===== src/rtl/muldiv_seq_ctrl_if.sv =====
// Pipeline <-> multiply/divide sequencing controller signal bundle.
// master: EXE/ID pipeline side; slave: muldiv_seq_ctrl.
interface muldiv_seq_ctrl_if;
    localparam int unsigned CNT_W = 6;

    logic             i_EXE_valid;
    logic             i_EXE_is_div;
    logic             i_EXE_is_mult;
    logic             i_ID_reads_hilo;
    logic             i_flush;
    logic             i_pipe_hold;
    logic             i_divisor_is_zero;
    logic             i_dividend_lt_divisor;

    logic             o_div_start;
    logic             o_div_step;
    logic             o_div_done;
    logic             o_div_early;
    logic             o_exe_stall;
    logic             o_id_stall;
    logic [CNT_W-1:0] o_div_count;
    logic             o_busy;

    modport master (
        output i_EXE_valid, i_EXE_is_div, i_EXE_is_mult, i_ID_reads_hilo,
               i_flush, i_pipe_hold, i_divisor_is_zero, i_dividend_lt_divisor,
        input  o_div_start, o_div_step, o_div_done, o_div_early,
               o_exe_stall, o_id_stall, o_div_count, o_busy
    );

    modport slave (
        input  i_EXE_valid, i_EXE_is_div, i_EXE_is_mult, i_ID_reads_hilo,
               i_flush, i_pipe_hold, i_divisor_is_zero, i_dividend_lt_divisor,
        output o_div_start, o_div_step, o_div_done, o_div_early,
               o_exe_stall, o_id_stall, o_div_count, o_busy
    );
endinterface


===== src/rtl/muldiv_seq_ctrl.sv =====
// Iterative divider sequencer and HI/LO hazard stall generator.
// Optional early exit (zero divisor / small dividend) enabled by YTTRIUM_DIV_EARLY_EXIT_EN.
module muldiv_seq_ctrl #(
    parameter int unsigned DIV_CYCLES = 32
) (
    input  logic               clk,
    input  logic               resetn,
    muldiv_seq_ctrl_if.slave   bus
);
    localparam int unsigned CNT_W = 6;

    typedef enum logic [1:0] {
        IDLE     = 2'd0,
        DIV_RUN  = 2'd1,
        DIV_DONE = 2'd2
    } state_e;

    state_e           state_q, state_d;
    logic [CNT_W-1:0] count_q, count_d;
    logic             mult_mem_q, mult_mem_d;
    logic             early_q, early_d;

    logic             start_c;
    logic             early_hit_c;
    logic             div_start_c, div_step_c, div_done_c, exe_stall_c;
    logic             id_stall_c, busy_c, div_early_c;

`ifdef YTTRIUM_DIV_EARLY_EXIT_EN
    assign early_hit_c = bus.i_divisor_is_zero | bus.i_dividend_lt_divisor;
`else
    logic unused_early_inputs;
    assign unused_early_inputs = bus.i_divisor_is_zero ^ bus.i_dividend_lt_divisor;
    assign early_hit_c = 1'b0;
`endif

    assign start_c = bus.i_EXE_valid & bus.i_EXE_is_div & ~bus.i_flush;

    // State register
    always_ff @(posedge clk or negedge resetn) begin
        if (!resetn) begin
            state_q    <= IDLE;
            count_q    <= '0;
            mult_mem_q <= 1'b0;
            early_q    <= 1'b0;
        end else begin
            state_q    <= state_d;
            count_q    <= count_d;
            mult_mem_q <= mult_mem_d;
            early_q    <= early_d;
        end
    end

    // Next-state and output decode
    always_comb begin
        state_d     = state_q;
        count_d     = count_q;
        early_d     = early_q;
        mult_mem_d  = 1'b0;
        div_start_c = 1'b0;
        div_step_c  = 1'b0;
        div_done_c  = 1'b0;
        exe_stall_c = 1'b0;
        id_stall_c  = 1'b0;
        busy_c      = (state_q != IDLE);
        div_early_c = 1'b0;

        unique case (state_q)
            IDLE: begin
                count_d = '0;
                early_d = 1'b0;
                if (start_c) begin
                    div_start_c = 1'b1;
                    exe_stall_c = 1'b1;
                    if (early_hit_c) begin
                        state_d = DIV_DONE;
                        early_d = 1'b1;
                    end else begin
                        state_d = DIV_RUN;
                        count_d = CNT_W'(DIV_CYCLES - 1);
                    end
                end
            end
            DIV_RUN: begin
                div_step_c  = 1'b1;
                exe_stall_c = 1'b1;
                if (count_q == '0) begin
                    state_d = DIV_DONE;
                end else begin
                    count_d = count_q - CNT_W'(1);
                end
            end
            DIV_DONE: begin
                div_done_c  = 1'b1;
                div_early_c = early_q;
                if (!bus.i_pipe_hold) begin
                    state_d = IDLE;
                    early_d = 1'b0;
                end
            end
            default: begin
                state_d = IDLE;
                count_d = '0;
                early_d = 1'b0;
            end
        endcase

        // Flush kills any operation in flight, including one starting now
        if (bus.i_flush) begin
            state_d     = IDLE;
            count_d     = '0;
            early_d     = 1'b0;
            div_start_c = 1'b0;
            div_step_c  = 1'b0;
            div_done_c  = 1'b0;
        end

        mult_mem_d = bus.i_EXE_valid & bus.i_EXE_is_mult & ~exe_stall_c
                   & ~bus.i_pipe_hold & ~bus.i_flush;

        id_stall_c = exe_stall_c
                   | (bus.i_ID_reads_hilo
                      & ((bus.i_EXE_valid & (bus.i_EXE_is_mult | bus.i_EXE_is_div))
                         | mult_mem_q | busy_c));

        // Outputs read zero while reset is asserted, regardless of inputs
        if (!resetn) begin
            div_start_c = 1'b0;
            div_step_c  = 1'b0;
            div_done_c  = 1'b0;
            div_early_c = 1'b0;
            exe_stall_c = 1'b0;
            id_stall_c  = 1'b0;
            busy_c      = 1'b0;
        end
    end

    assign bus.o_div_start = div_start_c;
    assign bus.o_div_step  = div_step_c;
    assign bus.o_div_done  = div_done_c;
    assign bus.o_div_early = div_early_c;
    assign bus.o_exe_stall = exe_stall_c;
    assign bus.o_id_stall  = id_stall_c;
    assign bus.o_div_count = count_q;
    assign bus.o_busy      = busy_c;
endmodule


===== src/flat_wrapper.sv =====
// flat-port wrapper written by rule: the top's interface ports become plain ports
module muldiv_seq_ctrl_flat 
#(
    parameter int unsigned DIV_CYCLES = 32
)
  (clk, resetn, bus_i_EXE_valid, bus_i_EXE_is_div, bus_i_EXE_is_mult, bus_i_ID_reads_hilo, bus_i_flush, bus_i_pipe_hold, bus_i_divisor_is_zero, bus_i_dividend_lt_divisor, bus_o_div_start, bus_o_div_step, bus_o_div_done, bus_o_div_early, bus_o_exe_stall, bus_o_id_stall, bus_o_div_count, bus_o_busy);
  muldiv_seq_ctrl_if bus_i ();
  input  logic clk;
  input  logic resetn;
  input wire logic [$bits(bus_i.i_EXE_valid)-1:0] bus_i_EXE_valid;
  input wire logic [$bits(bus_i.i_EXE_is_div)-1:0] bus_i_EXE_is_div;
  input wire logic [$bits(bus_i.i_EXE_is_mult)-1:0] bus_i_EXE_is_mult;
  input wire logic [$bits(bus_i.i_ID_reads_hilo)-1:0] bus_i_ID_reads_hilo;
  input wire logic [$bits(bus_i.i_flush)-1:0] bus_i_flush;
  input wire logic [$bits(bus_i.i_pipe_hold)-1:0] bus_i_pipe_hold;
  input wire logic [$bits(bus_i.i_divisor_is_zero)-1:0] bus_i_divisor_is_zero;
  input wire logic [$bits(bus_i.i_dividend_lt_divisor)-1:0] bus_i_dividend_lt_divisor;
  output wire logic [$bits(bus_i.o_div_start)-1:0] bus_o_div_start;
  output wire logic [$bits(bus_i.o_div_step)-1:0] bus_o_div_step;
  output wire logic [$bits(bus_i.o_div_done)-1:0] bus_o_div_done;
  output wire logic [$bits(bus_i.o_div_early)-1:0] bus_o_div_early;
  output wire logic [$bits(bus_i.o_exe_stall)-1:0] bus_o_exe_stall;
  output wire logic [$bits(bus_i.o_id_stall)-1:0] bus_o_id_stall;
  output wire logic [$bits(bus_i.o_div_count)-1:0] bus_o_div_count;
  output wire logic [$bits(bus_i.o_busy)-1:0] bus_o_busy;
  assign bus_i.i_EXE_valid = bus_i_EXE_valid;
  assign bus_i.i_EXE_is_div = bus_i_EXE_is_div;
  assign bus_i.i_EXE_is_mult = bus_i_EXE_is_mult;
  assign bus_i.i_ID_reads_hilo = bus_i_ID_reads_hilo;
  assign bus_i.i_flush = bus_i_flush;
  assign bus_i.i_pipe_hold = bus_i_pipe_hold;
  assign bus_i.i_divisor_is_zero = bus_i_divisor_is_zero;
  assign bus_i.i_dividend_lt_divisor = bus_i_dividend_lt_divisor;
  assign bus_o_div_start = bus_i.o_div_start;
  assign bus_o_div_step = bus_i.o_div_step;
  assign bus_o_div_done = bus_i.o_div_done;
  assign bus_o_div_early = bus_i.o_div_early;
  assign bus_o_exe_stall = bus_i.o_exe_stall;
  assign bus_o_id_stall = bus_i.o_id_stall;
  assign bus_o_div_count = bus_i.o_div_count;
  assign bus_o_busy = bus_i.o_busy;
  muldiv_seq_ctrl #(.DIV_CYCLES(DIV_CYCLES)) u_core (.clk(clk), .resetn(resetn), .bus(bus_i));
endmodule

===== config.mk =====
export PLATFORM = asap7
export DESIGN_NAME = muldiv_seq_ctrl_flat
export DESIGN_NICKNAME = d
export VERILOG_FILES = /design/src/rtl/muldiv_seq_ctrl_if.sv /design/src/rtl/muldiv_seq_ctrl.sv /design/src/flat_wrapper.sv
export SDC_FILE = /design/constraint.sdc
export NUM_CORES = 1
export LEC_CHECK = 0
export BUFFER_PORTS_ARGS = -buffer_cell BUFx2_ASAP7_75t_R
export CORE_AREA = 1 1 7.3 5.7
export CORNER = BC
export DETAILED_ROUTE_END_ITERATION = 10
export DIE_AREA = 0 0 8.3 6.7
export SETUP_SLACK_MARGIN = 15.0
export SYNTH_ARGS = -nofsm -noshare
export SYNTH_HDL_FRONTEND = slang
export SYNTH_SLANG_ARGS = --single-unit

===== constraint.sdc =====
# times in ps, capacitances in fF
create_clock -name clk -period 210 [get_ports clk]
set_input_delay 10.5 -clock clk [delete_from_list [all_inputs] [get_ports clk]]
set_output_delay 10.5 -clock clk [all_outputs]
set_load 1 [all_outputs]

# ---- Word level (Yosys, flattened, before mapping)
# Index checks and enable logic that the tools add are counted.
dict set report op_classes {
  addsub 1
  eq_ne 8
  n_mux 28
  n_bitwise 15
  n_reduce_logical 6
}
# cell count
set op_table {}
lappend op_table {{$pmux 6 s3} 1}
lappend op_table {{$mux 1} 17}
lappend op_table {{$mux 6} 2}
lappend op_table {{$and 1x1->1} 8}
lappend op_table {{$mux 2} 4}
lappend op_table {{$logic_not 6->1} 1}
lappend op_table {{$ne 3x2->1 const B} 2}
lappend op_table {{$ne 3x3->1 const B} 2}
lappend op_table {{$pmux 2 s3} 1}
lappend op_table {{$sub 6x1->6 const B} 1}
lappend op_table {{$mux 5} 1}
lappend op_table {{$ne 2x2->1 const B} 2}
lappend op_table {{$or 1x1->1} 4}
lappend op_table {{$pmux 1 s2} 2}
lappend op_table {{$reduce_and 2->1} 2}
lappend op_table {{$not 1->1} 3}
lappend op_table {{$reduce_and 3->1} 1}
lappend op_table {{$eq 2x1->1 const B} 1}
lappend op_table {{$eq 2x2->1 const B} 1}
lappend op_table {{$logic_not 2->1} 1}
lappend op_table {{$reduce_bool 2->1} 1}
dict set report totals {
  reg_bits 10
  out_inout_bits 13
  wordCells 62
}

# ---- Logic depth before layout (Yosys ltp)
# Gate-level depths: netlist (run 1).
dict set report depth {
  depth_word 8
  mapped_depth 5
  depth_no_buf 4
}

# ---- Worst setup path before layout (run 1)
# OpenSTA, ideal clock, no wires.
dict set report synth_path {
  path_kind {reg-to-reg}
  start {register u_core.count_q[0], in the netlist u_core.bus.o_div_count[0]}
  end {register u_core.count_q[1], in the netlist u_core.bus.o_div_count[1]}
  arrival_time_ps 169.8
  setup_slack_ps 25.4
  path_stages_with_launch 6
  path_cell_list {DFFASRHQNx1 BUFx6f AND4x2 AND5x2 OA21x2 OA222x2}
}
dict set report synth_via {
  elab_chain_len 4
}
# item line_no
set synth_rtl {}
lappend synth_rtl {{start: declaration} muldiv_seq_ctrl.sv:19} ;# logic [CNT_W-1:0] count_q, count_d;
lappend synth_rtl {{start signal: assignment} muldiv_seq_ctrl.sv:47} ;# count_q <= count_d;
lappend synth_rtl {{$sub 6x1->6} muldiv_seq_ctrl.sv:89} ;# count_d = count_q - CNT_W'(1);
lappend synth_rtl {{$mux 6} muldiv_seq_ctrl.sv:86} ;# if (count_q == '0) begin
lappend synth_rtl {{$pmux 6 s3} muldiv_seq_ctrl.sv:67} ;# unique case (state_q)
lappend synth_rtl {{$mux 6} muldiv_seq_ctrl.sv:108} ;# if (bus.i_flush) begin
# Parallel ways exist; a longest one is shown, timed or not. The select of a mux whose other input is x is not followed.
# A chain may end at the register's enable or synchronous reset.

# ---- Worst setup path in the final report (run 1)
dict set report layout_path {
  start {register u_core.state_q[0]}
  end {output port bus_o_id_stall}
}
dict set report layout_via {
  elab_chain_len 5
}
# item line_no
set layout_rtl {}
lappend layout_rtl {{start: declaration} muldiv_seq_ctrl.sv:18} ;# state_e state_q, state_d;
lappend layout_rtl {{start signal: assignment} muldiv_seq_ctrl.sv:46} ;# state_q <= state_d;
lappend layout_rtl {{$reduce_bool 2->1} muldiv_seq_ctrl.sv:64} ;# busy_c = (state_q != IDLE);
lappend layout_rtl {{$or 1x1->1} muldiv_seq_ctrl.sv:123} ;# | mult_mem_q | busy_c));
lappend layout_rtl {{$and 1x1->1} muldiv_seq_ctrl.sv:122} ;# & ((bus.i_EXE_valid & (bus.i_EXE_is_mult | bus.i_EXE_is_div))
lappend layout_rtl {{$or 1x1->1 (*)} muldiv_seq_ctrl.sv:121} ;# | (bus.i_ID_reads_hilo
lappend layout_rtl {{$mux 1 (*)} muldiv_seq_ctrl.sv:126} ;# if (!resetn) begin
lappend layout_rtl {{end: declaration} flat_wrapper.sv:23} ;# output wire logic [$bits(bus_i.o_id_stall)-1:0] bus_o_id_stall;
# Every way passes the cells marked *; elsewhere a longest branch is shown, timed or not.

==> out/metrics.csv, run 1 <==
stage,metric,value,unit
detailed_routing,wl_m3,93,um
worst_setup_path,critPathCaptureType,primary output,
yosys,syn_area_per_cell,0.1296,um^2
placement,dp.final_hpwl,164.4,um
layout,drive_above_1_share,0.5210,
yosys,synthesis.area,10.76,um^2
layout,multi_input_area,6.124,um^2
layout,n_antenna_cell,0,
sta,whs,3.036,ps
yosys,seq_area_frac_synth,0.3171,
clock_network,htree_num_levels,1,
detailed_routing,wl_m2,82,um
floorplan,fp.dieArea,55.61,um^2
clock_network,cts.sinks,9,
job,cap_viol_max_count,0,
sta,hold_viol,0,
layout,fillers,179,
clock_network,cts_buffers,3,
placement,io_buffers,19,
global_route,grt_pass1_wl,351,um
sta,finalSetupViolations,0,
clock_network,clock_latency,29,ps
global_route,grt_use_total,0.05121,
power_and_ir_drop,p_leak,8.299,nW
worst_setup_path,crit_chain,AND5x2 -> AO21x1 -> OA21x2 -> BUFx2,
sta,maxSlewHeadroom,0.8614,
sta,period_needed,186.3,ps
detailed_routing,wl_m4,19,um
global_route,overflow,0,
yosys,ys_ff_latch,9,
yosys,async_flop_share,1.000,
floorplan,core_region_area,28.75,um^2
detailed_routing,ant_nets,0,
worst_setup_path,cp_slowest_cell,DFFASRHQNx1,
detailed_routing,drcViolationCount,0,
worst_hold_path,hold_class,input pin to flip-flop,
sta,maxSlewViolCount,0,
yosys,synth_top_area_cell,DFFASRHQNx1,
yosys,ys.flop_type,DFFASRHQNx1,
yosys,synth.distinct_cells,27,
worst_setup_path,arrival,176,ps
run_status,outcome,"complete, no violations",
layout,instances_no_fill,153,
placement,dp_cells,144,
floorplan,pin_count,23,
global_route,grt_pass1_vias,833,
floorplan,die_height,6.700,um
clock_network,cts-root-buf,BUFx2,
yosys,synth_most_common_cell,INVx1,
sta,rsz0062_at_grt,false,
worst_setup_path,worstPathMaxFanout,8,
detailed_routing,firstDrtPassIters,2,
layout,finalInstanceArea,14.13,um^2
sta,clock_skew,1.652,ps
sta,max_slew.worst_pin.slew,44.34,ps
detailed_routing,wire_per_inst,1.366,um
worst_setup_path,max_stage_delay,57,ps
yosys,yosys_warnings,1,
sta,tns,0,ps
sta,fin_crit_sh,0.8870,
detailed_routing,vias_per_cell,5.386,
yosys,synth_top_area_frac,0.3171,
floorplan,initial_utilization,0.3742,
yosys,synth.area.top_cells,"DFFASRHQNx1 (32%), OA21x2 (8.5%), NAND2x1 (8.1%)",
floorplan,fp.dieW,8.300,um
clock_network,clk_pin_slew_worst_paths,13,ps
clock_network,cts_tree,done,
layout,area_growth,31.30,%
power_and_ir_drop,ir_worst_vdd,0.003327,V
global_route,grt_max_degree,13,
placement,pre_cts_ws,32.73,ps
placement,globalplace.congestion,0.4674,
worst_setup_path,criticalPathCategory,flip-flop to primary output,
sta,max_clock_freq,5369,MHz
detailed_routing,wirelength,209,um
yosys,yosys-top-cells-count,"INVx1 (13), NAND2x1 (10), DFFASRHQNx1 (9), OA21x2 (9), AND2x2 (5)",
detailed_routing,dr_total_vias,824,
layout,regArea,3.412,um^2
placement,place_area,13.27,um^2
detailed_routing,dr.first_iter.drc_count,20,
floorplan,rows,17,
sta,worst_slack,23.74,ps
power_and_ir_drop,powerDensity,19770,nW/um^2
worst_setup_path,required,200,ps
yosys,syn_inst,83,
layout,num-nets-final,130,
clock_network,clk_path_buf_depth,2,
worst_setup_path,worstSetupStartpointType,flip-flop,
-- sequential cells by signal, indices dropped and copies added, names as in the netlist --
name	flops
u_core.bus.o_div_count	6
u_core.mult_mem_q	1
u_core.state_q	2
-- worst max-delay path, delay by kind of cell (launching register included) --
family | cells | cell delay, ps
flops | 1 | 57
compound gates | 2 | 38
simple gates | 1 | 37
buf+inv | 1 | 13
-- timing repair --
item,4_1_cts,5_1_grt
resized for setup,1,0
hold buffers,2,1
hold endpoints to repair,9,1
endpoints found under the setup margin,3,2
setup buffers,0,2
-- area by class of cell --
type,instances,area share
Clock buffer,4,0.02064
Inverter,13,0.04025
Multi-Input combinational cell,53,0.4334
Sequential cell,9,0.2415
Tap cell,34,0.07018
Tie cell,10,0.03096
Timing Repair Buffer,30,0.1631
-- worst paths after layout --
check | startpoint | end | slack (ps) | cells after the start
min in group asynchronous | resetn | u_core.mult_mem_q | 12 | 3
max in group asynchronous | resetn | u_core.bus.o_div_count[2] | 185 | 3
worst min register to register | u_core.bus.o_div_count[0] | u_core.bus.o_div_count[0] | 66 | 3
worst min-delay path | bus_i_pipe_hold | u_core.mult_mem_q | 3 | 3
worst max-delay path | u_core.state_q[0] | bus_o_id_stall | 24 | 4
worst max register to register | u_core.bus.o_div_count[3] | u_core.bus.o_div_count[1] | 30 | 4
-- power by group --
| group | internal (W) | total, W | switching, W |
|---|---|---|---|
| Clock | 0.0000252 | 0.0000475 | 0.0000224 |
| Sequential | 0.0000598 | 0.0000705 | 0.0000107 |
| Combinational | 0.0000847 | 0.000161 | 0.0000765 |
| Total | 0.000170 | 0.000279 | 0.000110 |
-- per-stage QoR --
stage	power (W)	utilization
6_report	0.0002793	0.4914
2_1_floorplan	0.0002027	-
3_3_place_gp	0.0002290	0.4615
5_1_grt	0.0002928	0.4914
3_5_place_dp	0.0002298	0.4615
4_1_cts	0.0002793	0.4828
-- layout by cell type, fill, tap and decap left out, drive strengths merged --
cell,synthesis,layout
AND2,6,6
AND3,4,4
AND4,1,1
AND5,2,2
AO21,3,3
AOI21,2,2
AOI211,1,1
BUF,6,34
DFFASRHQN,9,9
INV,13,13
NAND2,10,10
NAND3,1,1
NOR2,2,2
OA21,9,9
OA211,3,3
OA221,1,1
OA222,3,3
OAI21,1,1
OR2,2,2
OR3,1,1
OR4,1,1
TIEHI,1,9
TIELO,1,1
-- cell families after synthesis --
logic type,Yosys count,synth area share
and+or+nand+nor,30,0.2913
buffers and inverters,19,0.1220
other,2,0.008130
DFF,9,0.3171
AOI/OAI and AO/OA,23,0.2615
-- per-layer routing --
metal,global-route usage,share of wire
M3,0.09241,0.44
M6,0,0
M5,0.01993,0.062
M4,0.02417,0.091
M2,0.1162,0.39
M7,0,0
Note: power is estimated with default switching activity, not from simulation.
==> run 2: changes to the inputs <==
PLACE_DENSITY = 0.73   (was default)
==> out/metrics.csv, run 2 (synthesized netlist as in run 1, its figures left out) <==
stage,metric,value,unit,change
detailed_routing,dr.first_iter.drc_count,33,,+65%
power_and_ir_drop,p_leak,8.307,nW,about the same
layout,fillers,152,,-15%
layout,largest_reg_flops,6,,unchanged
worst_hold_path,min_to,u_core.mult_mem_q,,
detailed_routing,wire_per_inst,1.405,um,+2.9%
run_status,outcome,"complete, no violations",,
detailed_routing,ant_nets,0,,unchanged
layout,regArea,3.412,um^2,unchanged
placement,io_buffers,19,,unchanged
floorplan,rows,17,,unchanged
clock_network,htree_num_levels,1,,unchanged
worst_setup_path,arrival,175,ps,about the same
clock_network,clock_latency,29,ps,about the same
detailed_routing,vias_per_cell,5.490,,+1.9%
floorplan,pin_count,23,,unchanged
worst_setup_path,rr_worst_depth,5,,+1
sta,period_needed,185.7,ps,-0.5720 ps
layout,num-nets-final,130,,unchanged
worst_hold_path,hold_depth,3,,unchanged
worst_setup_path,reg2reg_slack,28,ps,-2 ps
global_route,grt_pass1_wl,356,um,+1.4%
global_route,grt_use_total,0.05205,,+0.0008411
detailed_routing,firstDrtPassIters,2,,unchanged
sta,maxSlewHeadroom,0.8747,,+0.01323
sta,tns,0,ps,unchanged
layout,multi_input_area,6.124,um^2,unchanged
global_route,overflow,0,,unchanged
worst_setup_path,timing.rr.start,u_core.state_q[0],,
floorplan,fp.dieArea,55.61,um^2,unchanged
floorplan,core_region_area,28.75,um^2,unchanged
layout,area_growth,31.30,%,unchanged
power_and_ir_drop,power.total,0.0002830,W,+1.3%
sta,clock_skew,1.540,ps,-0.1130 ps
layout,drive_above_1_share,0.5210,,unchanged
worst_setup_path,r2r-end,u_core.bus.o_div_count[3],,
worst_setup_path,worstPathMaxFanout,12,,+4
layout,layout_common_cells,"BUFx2 (26), INVx1 (13), NAND2x1 (10)",,
clock_network,clk_pin_slew_worst_paths,14,ps,about the same
floorplan,initial_utilization,0.3742,,unchanged
detailed_routing,dr_total_vias,840,,+1.9%
worst_setup_path,criticalPathCategory,flip-flop to primary output,,
global_route,grt_max_degree,13,,unchanged
sta,max_slew.worst_pin.slew,40.10,ps,-4.235 ps
clock_network,cts_tree,done,,
placement,globalplace.congestion,0.4729,,+1.2%
floorplan,die_height,6.700,um,unchanged
worst_setup_path,cp-startpoint,u_core.state_q[0],,
sta,maxSlewViolCount,0,,unchanged
worst_setup_path,worstSetupStartpointType,flip-flop,,
sta,max_clock_freq,5385,MHz,+0.31%
sta,hold_viol,0,,unchanged
layout,n_antenna_cell,0,,unchanged
power_and_ir_drop,powerDensity,20030,nW/um^2,+1.3%
placement,dp.final_hpwl,172.2,um,+4.7%
global_route,grt_pass1_vias,823,,-1.2%
worst_setup_path,critPathCaptureType,primary output,,
worst_setup_path,required,200,ps,about the same
power_and_ir_drop,ir_worst_vdd,0.003253,V,-2.2%
sta,fin_crit_sh,0.8843,,-0.002724
worst_hold_path,min_from,bus_i_pipe_hold,,
floorplan,fp.dieW,8.300,um,unchanged
clock_network,cts.sinks,9,,unchanged
worst_hold_path,hold_class,input pin to flip-flop,,
job,cap_viol_max_count,0,,unchanged
sta,rsz0062_at_grt,false,,
layout,final_common_cell,BUFx2,,
detailed_routing,wirelength,215,um,+2.9%
sta,finalSetupViolations,0,,unchanged
detailed_routing,drcViolationCount,0,,unchanged
clock_network,cts-root-buf,BUFx2,,
clock_network,cts_buffers,3,,unchanged
clock_network,clk_path_buf_depth,2,,unchanged
[run 2: how the worst max path moves through the flow]
stage                                            to  slack (ps)  depth (start not counted)
after global routing                 bus_o_id_stall          18                          4
after detailed placement  u_core.bus.o_div_count[3]          34                          4
final                                bus_o_id_stall          24                          4
after CTS                            bus_o_id_stall          17                          4
after global placement               bus_o_id_stall          34                          4
after floorplan           u_core.bus.o_div_count[1]          25                          5
[run 2: per-layer routing]
metal	up-vias	wire length (um)	global-route usage
M7	-	0	0
M6	0	0	0
M5	0	12	0.02409
M4	12	21	0.02266
M3	43	96	0.1010
M2	442	85	0.1090
M1	343	-	-
[run 2: final cells by class]
class | count | area share
Clock buffer | 4 | 0.02064
Inverter | 13 | 0.04025
Multi-Input combinational cell | 53 | 0.4334
Sequential cell | 9 | 0.2415
Tap cell | 34 | 0.07018
Tie cell | 10 | 0.03096
Timing Repair Buffer | 30 | 0.1631
[run 2: critical path, stage by stage, from the launching register on]
cell         delay (ps)
DFFASRHQNx1          52
AND5x2               41
AO21x1               22
OA21x2               18
BUFx2                13
[run 2: stage by stage]
step                instances  worst slack [ps]    util  hold WS [ps]  cell area, um^2
finish                    153             24.31  0.4914        0.7226            14.13
global placement          144             34.09  0.4615         15.23            13.27
floorplan                  91             25.38       -        -6.404            11.11
CTS                       151             16.89  0.4853        0.7343            13.95
global route              153             18.29  0.4914        0.8869            14.13
detailed placement        144             33.53  0.4615         14.96            13.27
[run 2: timing repair]
item / in CTS / in global routing
hold endpoints to repair: 10 / 0
gates resized for setup: 1 / 0
setup buffers: 0 / 2
hold buffers: 3 / 0
setup endpoints to repair: 2 / 2
[run 2: where the power goes]
part           switching [W]  leakage, nW  internal [W]
Combinational      0.0000798         7.20     0.0000857
Sequential        0.00000944        0.936     0.0000597
Clock              0.0000231        0.174     0.0000252
==> run 3: changes to the inputs <==
HOLD_SLACK_MARGIN = 8.0   (was default)
REMOVE_ABC_BUFFERS = 1   (was default)
==> out/metrics.csv, run 3 (synthesized netlist as in run 1, its figures left out) <==
stage,metric,value,unit,change
floorplan,initial_utilization,0.3742,,unchanged
worst_setup_path,rr_worst_depth,4,,-1
clock_network,clk_pin_slew_worst_paths,13,ps,about the same
clock_network,clock_latency,29,ps,about the same
floorplan,die_height,6.700,um,unchanged
layout,final_common_cell,BUFx2,,
detailed_routing,dr_total_vias,903,,+7.5%
layout,area_growth,32.66,%,
detailed_routing,wirelength,245,um,+14%
placement,place_area,13.27,um^2,unchanged
worst_setup_path,max_stage_delay,55,ps,+4 ps
detailed_routing,firstDrtPassIters,2,,unchanged
worst_hold_path,hold_class,input pin to asynchronous set/reset pin,,
clock_network,cts-root-buf,BUFx2,,
worst_setup_path,worstPathMaxFanout,12,,unchanged
floorplan,fp.dieArea,55.61,um^2,unchanged
detailed_routing,drcViolationCount,0,,unchanged
detailed_routing,ant_nets,0,,unchanged
detailed_routing,vias_per_cell,5.826,,+6.1%
power_and_ir_drop,ir_worst_vdd,0.003356,V,+3.2%
floorplan,fp.dieW,8.300,um,unchanged
sta,maxSlewViolCount,0,,unchanged
floorplan,pin_count,23,,unchanged
placement,dp.final_hpwl,180.6,um,+4.9%
layout,layout_common_cells,"BUFx2 (28), INVx1 (13), NAND2x1 (10)",,
worst_setup_path,timing.rr.start,u_core.bus.o_div_count[2],,
layout,utilization,0.4965,,+0.005071
global_route,grt_pass1_wl,387,um,+8.7%
global_route,grt_pass1_vias,882,,+7.2%
sta,fin_crit_sh,0.9127,,+0.02847
layout,drive_above_1_share,0.5289,,+0.007917
sta,worst_slack,18.33,ps,-5.978 ps
detailed_routing,dr.first_iter.drc_count,7,,-79%
layout,largest_reg_flops,6,,unchanged
layout,finalInstanceArea,14.27,um^2,+1.0%
sta,maxSlewHeadroom,0.8727,,-0.001965
sta,tns,0,ps,unchanged
floorplan,core_region_area,28.75,um^2,unchanged
worst_setup_path,required,200,ps,about the same
layout,fillers,147,,-3.3%
worst_setup_path,cp_slowest_cell,DFFASRHQNx1,,
clock_network,htree_num_levels,1,,unchanged
worst_setup_path,worstSetupStartpointType,flip-flop,,
sta,hold_viol,0,,unchanged
placement,io_buffers,19,,unchanged
worst_setup_path,crit_chain,AND5x2 -> AO21x1 -> OA21x2 -> BUFx2,,
sta,clock_skew,1.316,ps,-0.2237 ps
layout,n_antenna_cell,0,,unchanged
sta,period_needed,191.7,ps,+5.978 ps
clock_network,cts_tree,done,,
job,cap_viol_max_count,0,,unchanged
power_and_ir_drop,p_leak,8.442,nW,+1.6%
clock_network,clk_path_buf_depth,2,,unchanged
sta,finalSetupViolations,0,,unchanged
run_status,outcome,"complete, no violations",,
worst_setup_path,arrival,181,ps,+6 ps
placement,pre_cts_ws,32.80,ps,-0.7302 ps
placement,globalplace.congestion,0.4616,,-2.4%
global_route,grtUsagem2,0.1165,,+0.007493
global_route,grt_max_degree,13,,unchanged
clock_network,cts.sinks,9,,unchanged
layout,num-nets-final,132,,+1.5%
sta,rsz0062_at_grt,false,,
clock_network,cts_buffers,3,,unchanged
power_and_ir_drop,powerDensity,20000,nW/um^2,-0.17%
worst_setup_path,criticalPathCategory,flip-flop to primary output,,
worst_setup_path,reg2reg_slack,30,ps,+2 ps
worst_setup_path,critPathCaptureType,primary output,,
sta,max_slew.worst_pin.slew,40.73,ps,+0.6289 ps
global_route,grt_busiest_layer,M2,,
global_route,grt_use_total,0.05585,,+0.003796
floorplan,rows,17,,unchanged
global_route,grtUsagem4,0.02266,,unchanged
global_route,m3_usage,0.1144,,+0.01346
sta,max_clock_freq,5217,MHz,-3.1%
worst_setup_path,r2r-end,u_core.bus.o_div_count[3],,
global_route,overflow,0,,unchanged
detailed_routing,wire_per_inst,1.581,um,+12%
[run 3: changes by cell type in the layout (fill, tap and decap cells not counted)]
| cell | previous run | this run |
|---|---|---|
| BUFx2 | 26 | 28 |
[run 3: what timing repair did]
item                       4_1_cts  5_1_grt
gates resized for setup          1        0
hold endpoints to repair        11        0
setup endpoints to repair        2        2
setup buffers                    0        2
pin swaps                        0        0
hold buffers                     5        0
[run 3: metal layers]
layer	vias to the layer above	wire length, um
M4	18	19
M2	489	93
M3	49	123
M1	347	-
M6	0	0
M5	0	9
M7	-	0
[run 3: worst max-delay path, delay by kind of cell (launching register included)]
| kind | cells | cell delay [ps] |
|---|---|---|
| flip-flops | 1 | 55 |
| AND/OR/NAND/NOR | 1 | 43 |
| AO/OA/AOI/OAI | 2 | 40 |
| buffers and inverters | 1 | 13 |
[run 3: worst max-delay path by stage]
stage	startpoint	endpoint	slack [ps]	cells after the start
5_1_grt	u_core.state_q[0]	bus_o_id_stall	13	4
4_1_cts	u_core.state_q[0]	bus_o_id_stall	17	4
6_report	u_core.state_q[0]	bus_o_id_stall	18	4
3_5_place_dp	u_core.bus.o_div_count[2]	u_core.bus.o_div_count[1]	33	4
3_3_place_gp	u_core.bus.o_div_count[3]	u_core.bus.o_div_count[2]	33	4
2_1_floorplan	u_core.bus.o_div_count[1]	u_core.bus.o_div_count[1]	19	4
[run 3: stage by stage]
step	hold slack, ps	instances	power, W
2_1_floorplan	-6.404	85	0.0001887
3_3_place_gp	15.07	144	0.0002284
3_5_place_dp	15.17	144	0.0002310
4_1_cts	11.47	153	0.0002824
5_1_grt	12.12	155	0.0002939
6_report	10.13	155	0.0002854
[run 3: where the power goes]
part,switching (W),internal (W)
Sequential,0.0000102,0.0000597
Combinational,0.0000803,0.0000862
Clock,0.0000238,0.0000252
[run 3: final cells by class]
class / instances / area [um^2] / share of cell area
clock buffers: 4 / 0.2916 / 0.02043
well taps: 34 / 0.9914 / 0.06946
inverters: 13 / 0.5686 / 0.03984
tie cells: 10 / 0.4374 / 0.03064
flip-flops and latches: 9 / 3.412 / 0.2390
multi-input cells: 53 / 6.124 / 0.4290
repair buffers: 32 / 2.449 / 0.1716
